--- config.mk ---
export PLATFORM = ihp-sg13g2
export DESIGN_NAME = riscv_mem_arbiter
export DESIGN_NICKNAME = d
export VERILOG_FILES = /design/src/rtl/riscv_mem_arbiter_pkg.sv /design/src/rtl/riscv_mem_arbiter_grant.sv /design/src/rtl/riscv_mem_arbiter.sv
export SDC_FILE = /design/constraint.sdc
export NUM_CORES = 1
export LEC_CHECK = 0
export BUFFER_PORTS_ARGS = -buffer_cell sg13g2_buf_4
export CORE_MARGIN = 20
export CORE_UTILIZATION = 26
export DETAILED_ROUTE_END_ITERATION = 10
export GPL_TIMING_DRIVEN = 0
export PLACE_DENSITY = 0.87
export SETUP_SLACK_MARGIN = 0.1
export SKIP_CTS_REPAIR_TIMING = 1
export SLEW_MARGIN = 10
export SYNTH_ARGS = -nofsm -noshare
export SYNTH_HDL_FRONTEND = slang
export SYNTH_HIERARCHICAL = 1
export SYNTH_SLANG_ARGS = --single-unit
--- constraint.sdc ---
create_clock -name clk -period 0.84 [get_ports clk]
set_input_delay 0.042 -clock clk [delete_from_list [all_inputs] [get_ports clk]]
set_output_delay 0.042 -clock clk [all_outputs]
set_load 0.02 [all_outputs]
--- src/rtl/riscv_mem_arbiter_pkg.sv ---
// riscv_mem_pkg: shared owner type and word/byte-enable constants for the memory arbiter
package riscv_mem_pkg;
  localparam int WORD_W = 32;
  localparam int BE_W = WORD_W / 8;
  localparam logic [BE_W-1:0] BE_NONE = '0;
  typedef enum logic [1:0] {OWN_NONE, OWN_I, OWN_D} mem_owner_t;
endpackage

--- src/rtl/riscv_mem_arbiter_grant.sv ---
// mem_arb_grant: D-priority two-requester grant with a starvation guard for I
//   clk, rst_n    clock, asynchronous active-low reset
//   i_req, d_req  requests (I = fetch, D = load/store)
//   ready         target can accept an access this cycle
//   i_gnt, d_gnt  one-hot (or zero) same-cycle grants
module mem_arb_grant #(
  parameter int MAX_D_STREAK = 4
) (
  input  logic clk,
  input  logic rst_n,
  input  logic i_req,
  input  logic d_req,
  input  logic ready,
  output logic i_gnt,
  output logic d_gnt
);
  localparam logic [3:0] MAX_S = 4'(MAX_D_STREAK);
  logic [3:0] streak_q, streak_d;
  logic force_i;
  // streak counts D wins while I waits; at the limit I takes the next slot
  always_comb begin
    force_i = i_req && streak_q == MAX_S;
    d_gnt = rst_n && ready && d_req && !force_i;
    i_gnt = rst_n && ready && i_req && !d_gnt;
    streak_d = (!i_req || i_gnt) ? 4'd0 :
               (d_gnt && streak_q != MAX_S) ? streak_q + 4'd1 : streak_q;
  end
  always_ff @(posedge clk or negedge rst_n)
    if (!rst_n) streak_q <= 4'd0;
    else streak_q <= streak_d;
endmodule

--- src/rtl/riscv_mem_arbiter.sv ---
// riscv_mem_arbiter: shares one single-port synchronous RAM between fetch (I) and load/store (D)
//   clk, rst_n                    clock, asynchronous active-low reset
//   i_req/i_addr/i_gnt            fetch request, byte address, accept
//   i_rvalid/i_rdata              fetch response, one cycle after i_gnt
//   d_req/d_we/d_be/d_addr/d_wdata load/store request
//   d_gnt, d_rvalid/d_rdata       accept, load response one cycle after a read grant
//   mem_ready                     RAM can take an access this cycle
//   mem_en/mem_we/mem_addr/mem_wdata/mem_rdata  RAM port
module riscv_mem_arbiter
  import riscv_mem_pkg::*;
#(
  parameter int ADDR_W = 32,
  parameter int MEM_AW = 12,
  parameter int MAX_D_STREAK = 4
) (
  input  logic              clk,
  input  logic              rst_n,
  input  logic              i_req,
  input  logic [ADDR_W-1:0] i_addr,
  output logic              i_gnt,
  output logic              i_rvalid,
  output logic [31:0]       i_rdata,
  input  logic              d_req,
  input  logic              d_we,
  input  logic [3:0]        d_be,
  input  logic [ADDR_W-1:0] d_addr,
  input  logic [31:0]       d_wdata,
  output logic              d_gnt,
  output logic              d_rvalid,
  output logic [31:0]       d_rdata,
  input  logic              mem_ready,
  output logic              mem_en,
  output logic [3:0]        mem_we,
  output logic [MEM_AW-1:0] mem_addr,
  output logic [31:0]       mem_wdata,
  input  logic [31:0]       mem_rdata
);
  mem_owner_t owner_q, owner_d;
  logic unused_addr;
  mem_arb_grant #(.MAX_D_STREAK(MAX_D_STREAK)) u_grant (
    .clk(clk), .rst_n(rst_n), .i_req(i_req), .d_req(d_req),
    .ready(mem_ready), .i_gnt(i_gnt), .d_gnt(d_gnt)
  );
  // owner_q remembers who issued last cycle's read so the RAM's 1-cycle data is routed back;
  // rdata is forced to zero when not valid
  always_comb begin
    mem_en = i_gnt || d_gnt;
    mem_we = (d_gnt && d_we) ? d_be : BE_NONE;
    mem_addr = d_gnt ? d_addr[MEM_AW+1:2] : i_addr[MEM_AW+1:2];
    mem_wdata = d_wdata;
    owner_d = i_gnt ? OWN_I : (d_gnt && !d_we) ? OWN_D : OWN_NONE;
    i_rvalid = owner_q == OWN_I;
    d_rvalid = owner_q == OWN_D;
    i_rdata = i_rvalid ? mem_rdata : '0;
    d_rdata = d_rvalid ? mem_rdata : '0;
  end
  always_ff @(posedge clk or negedge rst_n)
    if (!rst_n) owner_q <= OWN_NONE;
    else owner_q <= owner_d;
  assign unused_addr = ^{i_addr[ADDR_W-1:MEM_AW+2], i_addr[1:0],
                         d_addr[ADDR_W-1:MEM_AW+2], d_addr[1:0]};
endmodule

==> metrics.md, run 1 <==
| Metric | Value |
|---|---|
| Worst hold path class | in2reg |
| CP Launch Type | flip-flop |
| Input/output buffers | between 150 and 200 |
| Number of global-route vias before repair | between 1500 and 2000 |
| FF/Latch Area | approximately 300 sq um |
| Diodes inserted | 0 |
| Number of antenna violations at the first check in global routing | 0 |
| Pin count of the biggest net entering global routing | 9 |
| Number of distinct library cells after synthesis | 25 |
| Worst IR Drop VDD | ~0.0015 V |
| Worst-margin pin slew | 134 ps |
| Setup repair after global routing missed its margin | yes |
| Peak per-stage delay on the critical path | 200 ps |
| Power density over the cells | 242 nW/um^2 |
| Sum of overflow across all layers after global routing | 0 |
| Synthesized flop and latch total | 6 |
| Drt via density | 4.89 |
| Area of the mapped netlist | between 2000 and 2500 sq um |
| Critical Path RT | 800 ps |
| Total die area | roughly 17000 sq um |
| Type of element capturing the critical path | output port |
| Finished Layout Cells | approximately 380 |
| Via Count | roughly 1900 |
| Chip width | approximately 130 microns |
| Register-to-register setup slack | -200 ps |
| Total count of max-transition violations in the final report | 0 |
| Share of the yosys chip area belonging to registers | 0.142 |
| Clock network latency to the later pin of the worst-skew pair | around 160 ps |
| Initial cell density of the core | 0.279 |
| Total number of cells along the worst setup path | 9 |
| Final min period | ~1200 ps |
| Layout cell share with drive strength beyond 1 | 0.646 |
| Number of buffers and inverters on the critical path | 4 |
| Std-Cell Rows | 22 |
| Number of I/O pins | 255 |
| Post-place setup slack | -486 ps |
| Final Setup Violations | between 80 and 90 |
| Global router's overall resource usage | 0.0863 |
| Post-route antenna net violation count | 0 |
| Series of cell instances along the critical path | nor2_2 -> nand2_2 -> o21ai_1 -> nor2_2 -> buf_8 -> buf_16 -> buf_16 -> mux2_2 -> buf_8 |
| Run status | complete, but fails checks |
| Post-detail-place hpwl | about 10000 microns |
| Pins over their fanout limit | 0 |
| Synthesized net count | 300 |
| Highest fanout seen on the critical path | 8 |
| Routed WL | 13200 microns |
| Number of buffers between clock root and the deepest sink | 2 |
| Count of yosys warnings during synthesis | 4 |
| Global-route wire length before repair | ~15000 microns |
| Pleak | roughly 200 nW |
| Relative slew slack | 0.947 |
| Start-to-end type of the worst setup path | reg2out |
| Top delay family on crit path | buffers and inverters |
| Worst-case reg-to-reg path depth | 10 |
| Fillers | about 240 |
| Number of placed instances with taps included | 352 |
| Number of buffers created by CTS | 3 |
| Final Wtd Congestion | ~0.65 |
| F_max | ~810 MHz |
| Min-Delay Path Depth | 2 |
| Final period util | 1.46 |
| Post-layout net count | just over 500 |
| CTS tree | built |
| H-tree levels | 1 |
| Final Worst Setup Slack | -389 ps |
| Max-Cap Viols | 0 |
| Violations in the final reports | negative setup slack |
| Signed area change from the synthesized netlist to the final layout | 199% |
| Final Hold Fails | 0 |
| Gate Count Post-Synth | about 160 |
| Number of tap cells added at floorplan | 0 |
| Clock transition time at the flip-flop clock pins of the worst setup and hold paths | approximately 30 ps |
| Detailed-routing iteration count for the pre-antenna-repair pass | 4 |
| DR DRC count | 0 |
| Floorplan die height | roughly 130 microns |
| Floorplan Core Area | about 7400 sq um |
| Count of routing violations after the opening detailed-route iteration | around 150 |
| Cell chosen for the clock root | sg13g2_buf_4 |
| Arrival time of data at the critical path endpoint | 1190 ps |
| Multi-input gate area in the final layout | ~1200 sq um |
| Worst clock skew | roughly 3.5 ps |
| Number of clock sinks seen by CTS | 6 |
| Synthesized area per cell | between 10 and 15 sq um |
| Slowest library cell on the worst path | sg13g2_dfrbpq_2 |
| Wire per inst | around 35 microns |
-- kinds of logic after synthesis --
logic type	after synthesis	synth area share
AO/OA/AOI/OAI	5	0.0255
buffers and inverters	44	0.296
multiplexers	12	0.106
flip-flops	6	0.142
AND/OR/NAND/NOR	95	0.431
-- cell usage in the layout (no fill, tap or decap), drive strengths merged --
| cell type | Yosys | layout |
|---|---|---|
| buf | 42 | 259 |
| nand4 | 2 | 2 |
| and3 | 1 | 1 |
| nor3 | 1 | 1 |
| a221oi | 1 | 1 |
| and4 | 1 | 1 |
| inv | 2 | 2 |
| or2 | 1 | 1 |
| dfrbpq | 6 | 6 |
| mux2 | 12 | 12 |
| nand2 | 4 | 4 |
| nor4 | 1 | 1 |
| and2 | 70 | 70 |
| a22oi | 1 | 1 |
| or4 | 1 | 1 |
| nand3 | 3 | 3 |
| nor2b | 6 | 6 |
| nand2b | 2 | 2 |
| o21ai | 3 | 3 |
| nor2 | 2 | 2 |
-- flip-flops by register name, summed over array words and instances, names as in the netlist --
| name | cells |
|---|---|
| u_grant/streak_q | 4 |
| owner_q | 2 |
-- synthesized netlist by cell type --
library cell / n / area, sq um
sg13g2_inv_1: 2 / 10.9
sg13g2_a221oi_1: 1 / 14.5
sg13g2_nor2b_2: 2 / 25.4
sg13g2_nand2b_1: 2 / 18.1
sg13g2_buf_8: 4 / 94.3
sg13g2_buf_1: 32 / 232
sg13g2_nor3_1: 1 / 9.07
sg13g2_buf_16: 6 / 272
sg13g2_nor4_1: 1 / 10.9
sg13g2_or2_1: 1 / 9.07
sg13g2_mux2_1: 12 / 218
sg13g2_nor2b_1: 4 / 36.3
sg13g2_and2_1: 70 / 635
sg13g2_nand2_1: 2 / 14.5
sg13g2_nor2_1: 1 / 7.26
sg13g2_and3_1: 1 / 12.7
sg13g2_a22oi_1: 1 / 10.8
sg13g2_nand2_2: 2 / 21.8
sg13g2_o21ai_1: 3 / 27.2
sg13g2_nor2_2: 1 / 10.9
sg13g2_nand3_1: 3 / 27.2
sg13g2_dfrbpq_1: 6 / 294
sg13g2_and4_1: 1 / 14.5
sg13g2_nand4_1: 2 / 21.8
sg13g2_or4_1: 1 / 14.5
-- power breakdown --
part | internal, W | total, W | switching [W]
Clock | 0.000143 | 0.000213 | 0.0000693
Sequential | 0.000394 | 0.000397 | 0.00000275
Combinational | 0.000570 | 0.000886 | 0.000316
Total | 0.00111 | 0.00150 | 0.000388
-- area by class of cell --
class / count / area share
clock buffers: 4 / 0.00823
repair buffers: 213 / 0.644
flip-flops and latches: 6 / 0.0488
inverters: 2 / 0.00206
plain buffers: 42 / 0.101
multi-input cells: 112 / 0.197
-- final timing paths --
kind,endpoint,from
max in group asynchronous,u_grant/streak_q[0],rst_n
setup / recovery,mem_addr[6],u_grant/streak_q[1]
hold / removal,owner_q[1],d_we
hold reg to reg,u_grant/streak_q[3],u_grant/streak_q[3]
min in group asynchronous,u_grant/streak_q[3],rst_n
setup reg to reg,owner_q[1],u_grant/streak_q[3]
-- stage by stage --
step | util | power, W | hold slack [ps] | cell area [sq um] | setup TNS [ps]
global route | 0.836 | 0.00155 | 24.0 | 6170 | -17420
finish | 0.836 | 0.00150 | 24.7 | 6170 | -12980
CTS | 0.660 | 0.00131 | 26.1 | 4880 | -18270
floorplan | - | 0.000678 | 101 | 2120 | -821
global placement | 0.645 | 0.00108 | 191 | 4770 | -1920
detailed placement | 0.653 | 0.00110 | 195 | 4820 | -8350
-- worst register-to-register path, stage delays in order (launching register included) --
cell	delay, ps
sg13g2_dfrbpq_2	210
sg13g2_nor2_2	50
sg13g2_nand2_2	30
sg13g2_o21ai_1	90
sg13g2_nor2_2	100
sg13g2_buf_8	100
sg13g2_buf_16	70
sg13g2_buf_16	70
sg13g2_buf_1	70
sg13g2_inv_2	30
sg13g2_nor3_2	100
-- routing by layer --
metal   GRT usage  wire (microns)  vias to the layer above
Metal5          0               0                        -
Metal4          0             230                        0
Metal3      0.136            5170                       42
Metal2      0.219            7770                      888
Metal1          -               -                      925
Note: power is estimated with default switching activity, not from simulation.
==> run 2: changes to the inputs <==
--- a/config.mk
+++ b/config.mk
@@ -6,6 +6,7 @@
 export NUM_CORES = 1
 export LEC_CHECK = 0
 export BUFFER_PORTS_ARGS = -buffer_cell sg13g2_buf_4
+export CORE_ASPECT_RATIO = 0.5
 export CORE_MARGIN = 20
 export CORE_UTILIZATION = 26
 export DETAILED_ROUTE_END_ITERATION = 10
==> run 2 against run 1 <==
  * The run still ends with negative setup slack unresolved
  * Die area rose by 2.6%
  * Clock skew fell by 2.1 ps
  * Worst hold slack got worse by 9.2 ps
  * Count of clock-buffer cells in the layout is the same
  * Sequential power is essentially flat
  * Register-to-register slack got worse by 70 ps
  * Critical path depth unchanged
  * Maximum frequency down 7.8%
  * Largest cell class unchanged
  * Highest routed layer unchanged
==> metrics.md, run 2 (synthesized netlist as in run 1, its figures left out) <==
| Metric | Value |
|---|---|
| Signed area change from the synthesized netlist to the final layout | 176% |
| Post-detail-place hpwl | ~11000 microns |
| DR DRC count | 0 |
| Reg2reg end | owner_q[1] |
| F_max | 750 MHz |
| Std-Cell Rows | 15 |
| Number of clock sinks seen by CTS | 6 |
| Sum of overflow across all layers after global routing | 0 |
| Clock transition time at the flip-flop clock pins of the worst setup and hold paths | roughly 30 ps |
| Detailed-routing iteration count for the pre-antenna-repair pass | 4 |
| Worst clock skew | approximately 1.4 ps |
| Fin util | 0.798 |
| Metal3 Usage GRT | 0.0927 |
| Diodes inserted | 0 |
| Start-to-end type of the worst setup path | reg2out |
| Chip width | 166 microns |
| Final min period | between 1000 and 1500 ps |
| Global-route wire length before repair | roughly 16000 microns |
| Finished layout cell area | 5690 sq um |
| Final Worst Setup Slack | -493 ps |
| Hold Worst Slack | about 16 ps |
| Most frequent cells in the layout | 144 x sg13g2_buf_4, 64 x sg13g2_and2_1, 50 x sg13g2_buf_8 |
| Floorplan die height | 103 microns |
| Startpoint of the worst setup timing path | u_grant/streak_q[1] |
| Power density over the cells | around 260 nW/um^2 |
| Input/output buffers | roughly 180 |
| Worst reg2reg startpoint | u_grant/streak_q[1] |
| Startpoint of the most critical hold path | d_we |
| Pins over their fanout limit | 0 |
| Number of antenna violations at the first check in global routing | 0 |
| Number of tap cells added at floorplan | 0 |
| Wire per inst | ~35 microns |
| Number of placed instances with taps included | 352 |
| Max-Cap Viols | 0 |
| Via Count | ~2000 |
| Pleak | 197 nW |
| Number of buffers created by CTS | 3 |
| Metal2 demand-to-capacity share in global routing | 0.281 |
| Finished Layout Cells | around 370 |
| Number of I/O pins | between 200 and 300 |
| Clock network latency to the later pin of the worst-skew pair | 160 ps |
| Cell chosen for the clock root | sg13g2_buf_4 |
| Drt via density | between 5 and 6 |
| Post-route antenna net violation count | 0 |
| Register-to-register setup slack | -270 ps |
| Global route hottest layer | Metal2 |
| Count of routing violations after the opening detailed-route iteration | between 150 and 200 |
| Pin count of the biggest net entering global routing | 9 |
| Total count of max-transition violations in the final report | 0 |
| Final period util | 1.59 |
| Relative slew slack | 0.928 |
| Final Wtd Congestion | between 0.6 and 0.7 |
| Highest fanout seen on the critical path | 8 |
| Largest registers | u_grant/streak_q (4), owner_q (2) |
| Total die area | roughly 17000 sq um |
| CTS tree | built |
| Violations in the final reports | negative setup slack |
| Setup repair after global routing missed its margin | yes |
| Run status | complete, but fails checks |
| Routing usage on Metal4 | 0 |
| Worst-case reg-to-reg path depth | 9 |
| Worst hold path class | in2reg |
| Largest register by flop count | u_grant/streak_q |
| H-tree levels | 1 |
| Initial cell density of the core | 0.289 |
| Number of global-route vias before repair | between 1500 and 2000 |
| Critical path endpoint | mem_addr[4] |
| Most common cell after layout, fill and taps aside | sg13g2_buf_4 |
| Final Hold Fails | 0 |
| Arrival time of data at the critical path endpoint | ~1300 ps |
| Floorplan Core Area | just over 7000 sq um |
| CP Launch Type | flip-flop |
| Number of buffers between clock root and the deepest sink | 2 |
| Total placed instance area | about 4800 sq um |
| Routed WL | 13300 microns |
| Post-layout net count | roughly 500 |
| Flip-flop count of the largest register after layout | 4 |
| Worst IR Drop VDD | approximately 0.0050 V |
| Layout cell share with drive strength beyond 1 | 0.644 |
| Type of element capturing the critical path | output port |
| Worst-margin pin slew | 180 ps |
| Final Setup Violations | slightly above 80 |
| Critical Path RT | roughly 800 ps |
| Design Power | between 0.001 and 0.0015 W |
| Global router's overall resource usage | 0.0869 |
==> run 2: cell types whose count changed in the layout (fill, tap and decap cells not counted), sizes merged <==
cell  delta
buf      -5
==> run 2: area by class of cell <==
class,instances,area (sq um)
clock buffer,4,50.8
fill,243,1440
multi-input combinational,112,1220
buffer,42,621
timing repair buffer,208,3490
sequential,6,301
inverter,2,10.9
==> run 2: layer usage <==
layer | share of wire | routed length [microns]
Metal2 | 0.68 | 8970
Metal3 | 0.28 | 3770
Metal4 | 0.039 | 520
Metal5 | 0 | 0
==> run 2: critical path: stages, from the launching register on <==
cell             delay [ps]
sg13g2_dfrbpq_2         210
sg13g2_nor2_2           100
sg13g2_nand2_2           60
sg13g2_o21ai_1          180
sg13g2_nor2_2           100
sg13g2_buf_8            100
sg13g2_buf_16            70
sg13g2_buf_16            70
sg13g2_mux2_2           150
sg13g2_buf_8             90
==> run 2: worst min path at each step <==
| stage | slack (ps) | to | cells after the start |
|---|---|---|---|
| floorplan | 100 | owner_q[1] | 1 |
| global placement | 180 | owner_q[1] | 2 |
| detailed placement | 180 | owner_q[1] | 2 |
| CTS | 6 | owner_q[1] | 2 |
| global route | 9 | owner_q[1] | 2 |
| finish | 20 | owner_q[1] | 2 |
==> run 2: through the flow <==
stage	worst slack (ps)	setup TNS [ps]
floorplan	-70.9	-821
global placement	-130	-1730
detailed placement	-497	-8200
CTS	-557	-18670
global route	-542	-20730
finish	-493	-16640
==> run 2: power breakdown <==
group,total [W],internal [W],switching [W]
Clock,0.000228,0.000144,0.0000840
Sequential,0.000398,0.000394,0.00000417
Combinational,0.000830,0.000522,0.000308
==> run 3: changes to the inputs <==
--- a/config.mk
+++ b/config.mk
@@ -6,12 +6,12 @@
 export NUM_CORES = 1
 export LEC_CHECK = 0
 export BUFFER_PORTS_ARGS = -buffer_cell sg13g2_buf_4
-export CORE_ASPECT_RATIO = 0.5
 export CORE_MARGIN = 20
-export CORE_UTILIZATION = 26
+export CORE_UTILIZATION = 29
 export DETAILED_ROUTE_END_ITERATION = 10
 export GPL_TIMING_DRIVEN = 0
-export PLACE_DENSITY = 0.87
+export PLACE_DENSITY = 0.92
+export REMOVE_ABC_BUFFERS = 1
 export SETUP_SLACK_MARGIN = 0.1
 export SKIP_CTS_REPAIR_TIMING = 1
 export SLEW_MARGIN = 10
==> constraint.sdc (replaced) <==
create_clock -name clk -period 1.4 [get_ports clk]
set_input_delay 0.07 -clock clk [delete_from_list [all_inputs] [get_ports clk]]
set_output_delay 0.07 -clock clk [all_outputs]
set_load 0.02 [all_outputs]
==> run 3 against run 2 <==
  * Die area down 9.5%
  * Utilization down 22 points
  * The run now ends clean
  * Flip-flop and latch count unchanged
  * Highest routed layer unchanged
  * Worst hold slack better by 32 ps
  * Non-clock buffer count down 79
  * Cell count down 21%
  * Critical path depth unchanged
  * Cell area down 32%
==> metrics.md, run 3 (synthesized netlist as in run 1, its figures left out) <==
| Metric | Value |
|---|---|
| Run status | complete, no violations |
| Post-detail-place hpwl | a little under 10000 microns |
| Worst IR Drop VDD | slightly below 0.004 V |
| Number of global-route vias before repair | between 1000 and 1500 |
| Critical Path RT | 1330 ps |
| Fillers | approximately 380 |
| Number of antenna violations at the first check in global routing | 0 |
| Power density over the cells | approximately 170 nW/um^2 |
| Number of I/O pins | roughly 260 |
| Total die area | between 15000 and 20000 sq um |
| Signed area change from the synthesized netlist to the final layout | 88.1% |
| Number of buffers created by CTS | 3 |
| Worst clock skew | 3.38 ps |
| DR DRC count | 0 |
| Seq pwr share | 0.368 |
| Number of clock sinks seen by CTS | 6 |
| Final period util | 0.895 |
| Count of routing violations after the opening detailed-route iteration | approximately 70 |
| Series of cell instances along the critical path | nor2_2 -> nand2_2 -> o21ai_1 -> nor2_2 -> buf_8 -> buf_8 -> and2_2 -> and2_1 -> buf_4 |
| Relative slew slack | 0.920 |
| Pin count of the biggest net entering global routing | 9 |
| Clock network latency to the later pin of the worst-skew pair | roughly 160 ps |
| Slowest library cell on the worst path | sg13g2_dfrbpq_2 |
| Post-route antenna net violation count | 0 |
| Std-Cell Rows | 21 |
| Pins over their fanout limit | 0 |
| Total placed instance area | 3740 sq um |
| F_max | ~800 MHz |
| Largest registers | u_grant/streak_q (4), owner_q (2) |
| Power Internal | about 0.0005 W |
| Floorplan Core Area | approximately 6700 sq um |
| Number of buffers between clock root and the deepest sink | 2 |
| Chip width | between 100 and 150 microns |
| Start-to-end type of the worst setup path | reg2out |
| Global router's overall resource usage | 0.0883 |
| Worst-case reg-to-reg path depth | 6 |
| Most frequent cells in the layout | 153 x sg13g2_buf_4, 69 x sg13g2_and2_1, 19 x sg13g2_buf_1 |
| Peak per-stage delay on the critical path | 200 ps |
| Total count of max-transition violations in the final report | 0 |
| Highest fanout seen on the critical path | 8 |
| Via Count | 1450 |
| Input/output buffers | 150 |
| Final min period | ~1300 ps |
| Part of the total power dissipated in the clock network | 0.182 |
| Top delay family on crit path | simple AND/OR/NAND/NOR gates |
| Sw Pwr | about 0.00015 W |
| Worst hold path class | in2reg |
| Sum of overflow across all layers after global routing | 0 |
| Post-layout net count | 434 |
| Design Power | around 0.00065 W |
| Clock transition time at the flip-flop clock pins of the worst setup and hold paths | 30 ps |
| Switching Fraction | 0.236 |
| Final Setup Violations | 0 |
| Worst reg2reg startpoint | u_grant/streak_q[3] |
| CP Launch Type | flip-flop |
| CTS tree | built |
| Final Wtd Congestion | about 0.63 |
| Reg2reg end | owner_q[1] |
| Final Hold Fails | 0 |
| Diodes inserted | 0 |
| Drt via density | just under 5 |
| Layout cell share with drive strength beyond 1 | 0.561 |
| Min-Delay Path Depth | 2 |
| Setup repair after global routing missed its margin | no |
| Finished layout cell area | 3880 sq um |
| Detailed-routing iteration count for the pre-antenna-repair pass | 4 |
| Wire per inst | 36.9 microns |
| Number of placed instances with taps included | between 200 and 300 |
| Startpoint of the most critical hold path | d_we |
| Number of buffers and inverters on the critical path | 3 |
| Startpoint of the worst setup timing path | u_grant/streak_q[3] |
| Max-Cap Viols | 0 |
| Register-to-register setup slack | 430 ps |
| Floorplan die height | ~120 microns |
| Type of element capturing the critical path | output port |
| End of the worst hold path | owner_q[1] |
| H-tree levels | 1 |
| Finished Layout Cells | ~290 |
| Flip-flop count of the largest register after layout | 4 |
| Worst-margin pin slew | 199 ps |
| Arrival time of data at the critical path endpoint | 1180 ps |
| Comb pwr share | 0.449 |
| Routed WL | 10800 microns |
| Global-route wire length before repair | roughly 14000 microns |
| Number of tap cells added at floorplan | 0 |
| Largest register by flop count | u_grant/streak_q |
| Cell chosen for the clock root | sg13g2_buf_4 |
| Most common cell after layout, fill and taps aside | sg13g2_buf_4 |
| Pleak | approximately 220 nW |
| Initial cell density of the core | 0.309 |
## run 3: through the flow
stage	setup slack, ps	TNS (ps)	hold slack (ps)	utilization
2_1_floorplan	15.6	0	128	-
3_3_place_gp	-153	-1670	140	0.546
3_5_place_dp	-205	-1760	140	0.560
4_1_cts	-296	-2750	44.8	0.567
5_1_grt	66.5	0	49.8	0.582
6_report	147	0	47.9	0.582
## run 3: worst max path at each step
| stage | end | slack, ps | cells past startpoint |
|---|---|---|---|
| final | mem_we[1] | 150 | 9 |
| after global routing | mem_we[0] | 70 | 9 |
| after CTS | mem_we[1] | -300 | 9 |
| after detailed placement | mem_we[1] | -200 | 9 |
| after global placement | mem_we[2] | -150 | 7 |
| after floorplan | mem_we[0] | 20 | 6 |
## run 3: final cells by class
class / instances / area, sq um / share of cell area
Timing Repair Buffer: 171 / 2360 / 0.609
Inverter: 2 / 10.9 / 0.00281
Multi-Input combinational cell: 112 / 1160 / 0.300
Sequential cell: 6 / 299 / 0.0771
Clock buffer: 3 / 43.5 / 0.0112
## run 3: metal layers
| metal | up-vias | track usage | wire [microns] |
|---|---|---|---|
| Metal5 | - | 0 | 0 |
| Metal4 | 0 | 0 | 111 |
| Metal3 | 23 | 0.177 | 5960 |
| Metal2 | 674 | 0.175 | 4760 |
| Metal1 | 753 | - | - |
## run 3: power groups by stage
stage               sequential [W]  combinational, W  clock (W)
CTS                       0.000238          0.000283   0.000118
floorplan                 0.000239         0.0000865          0
detailed placement        0.000240          0.000282          0
finish                    0.000238          0.000290   0.000118
global route              0.000238          0.000305   0.000128
global placement          0.000240          0.000273          0
## run 3: worst register-to-register path: cells and delay by family (launching register included)
| kind | cells | stage delay [ps] |
|---|---|---|
| buffers and inverters | 1 | 100 |
| and+or+nand+nor | 4 | 400 |
| AOI/OAI and AO/OA | 1 | 150 |
| DFF | 1 | 200 |
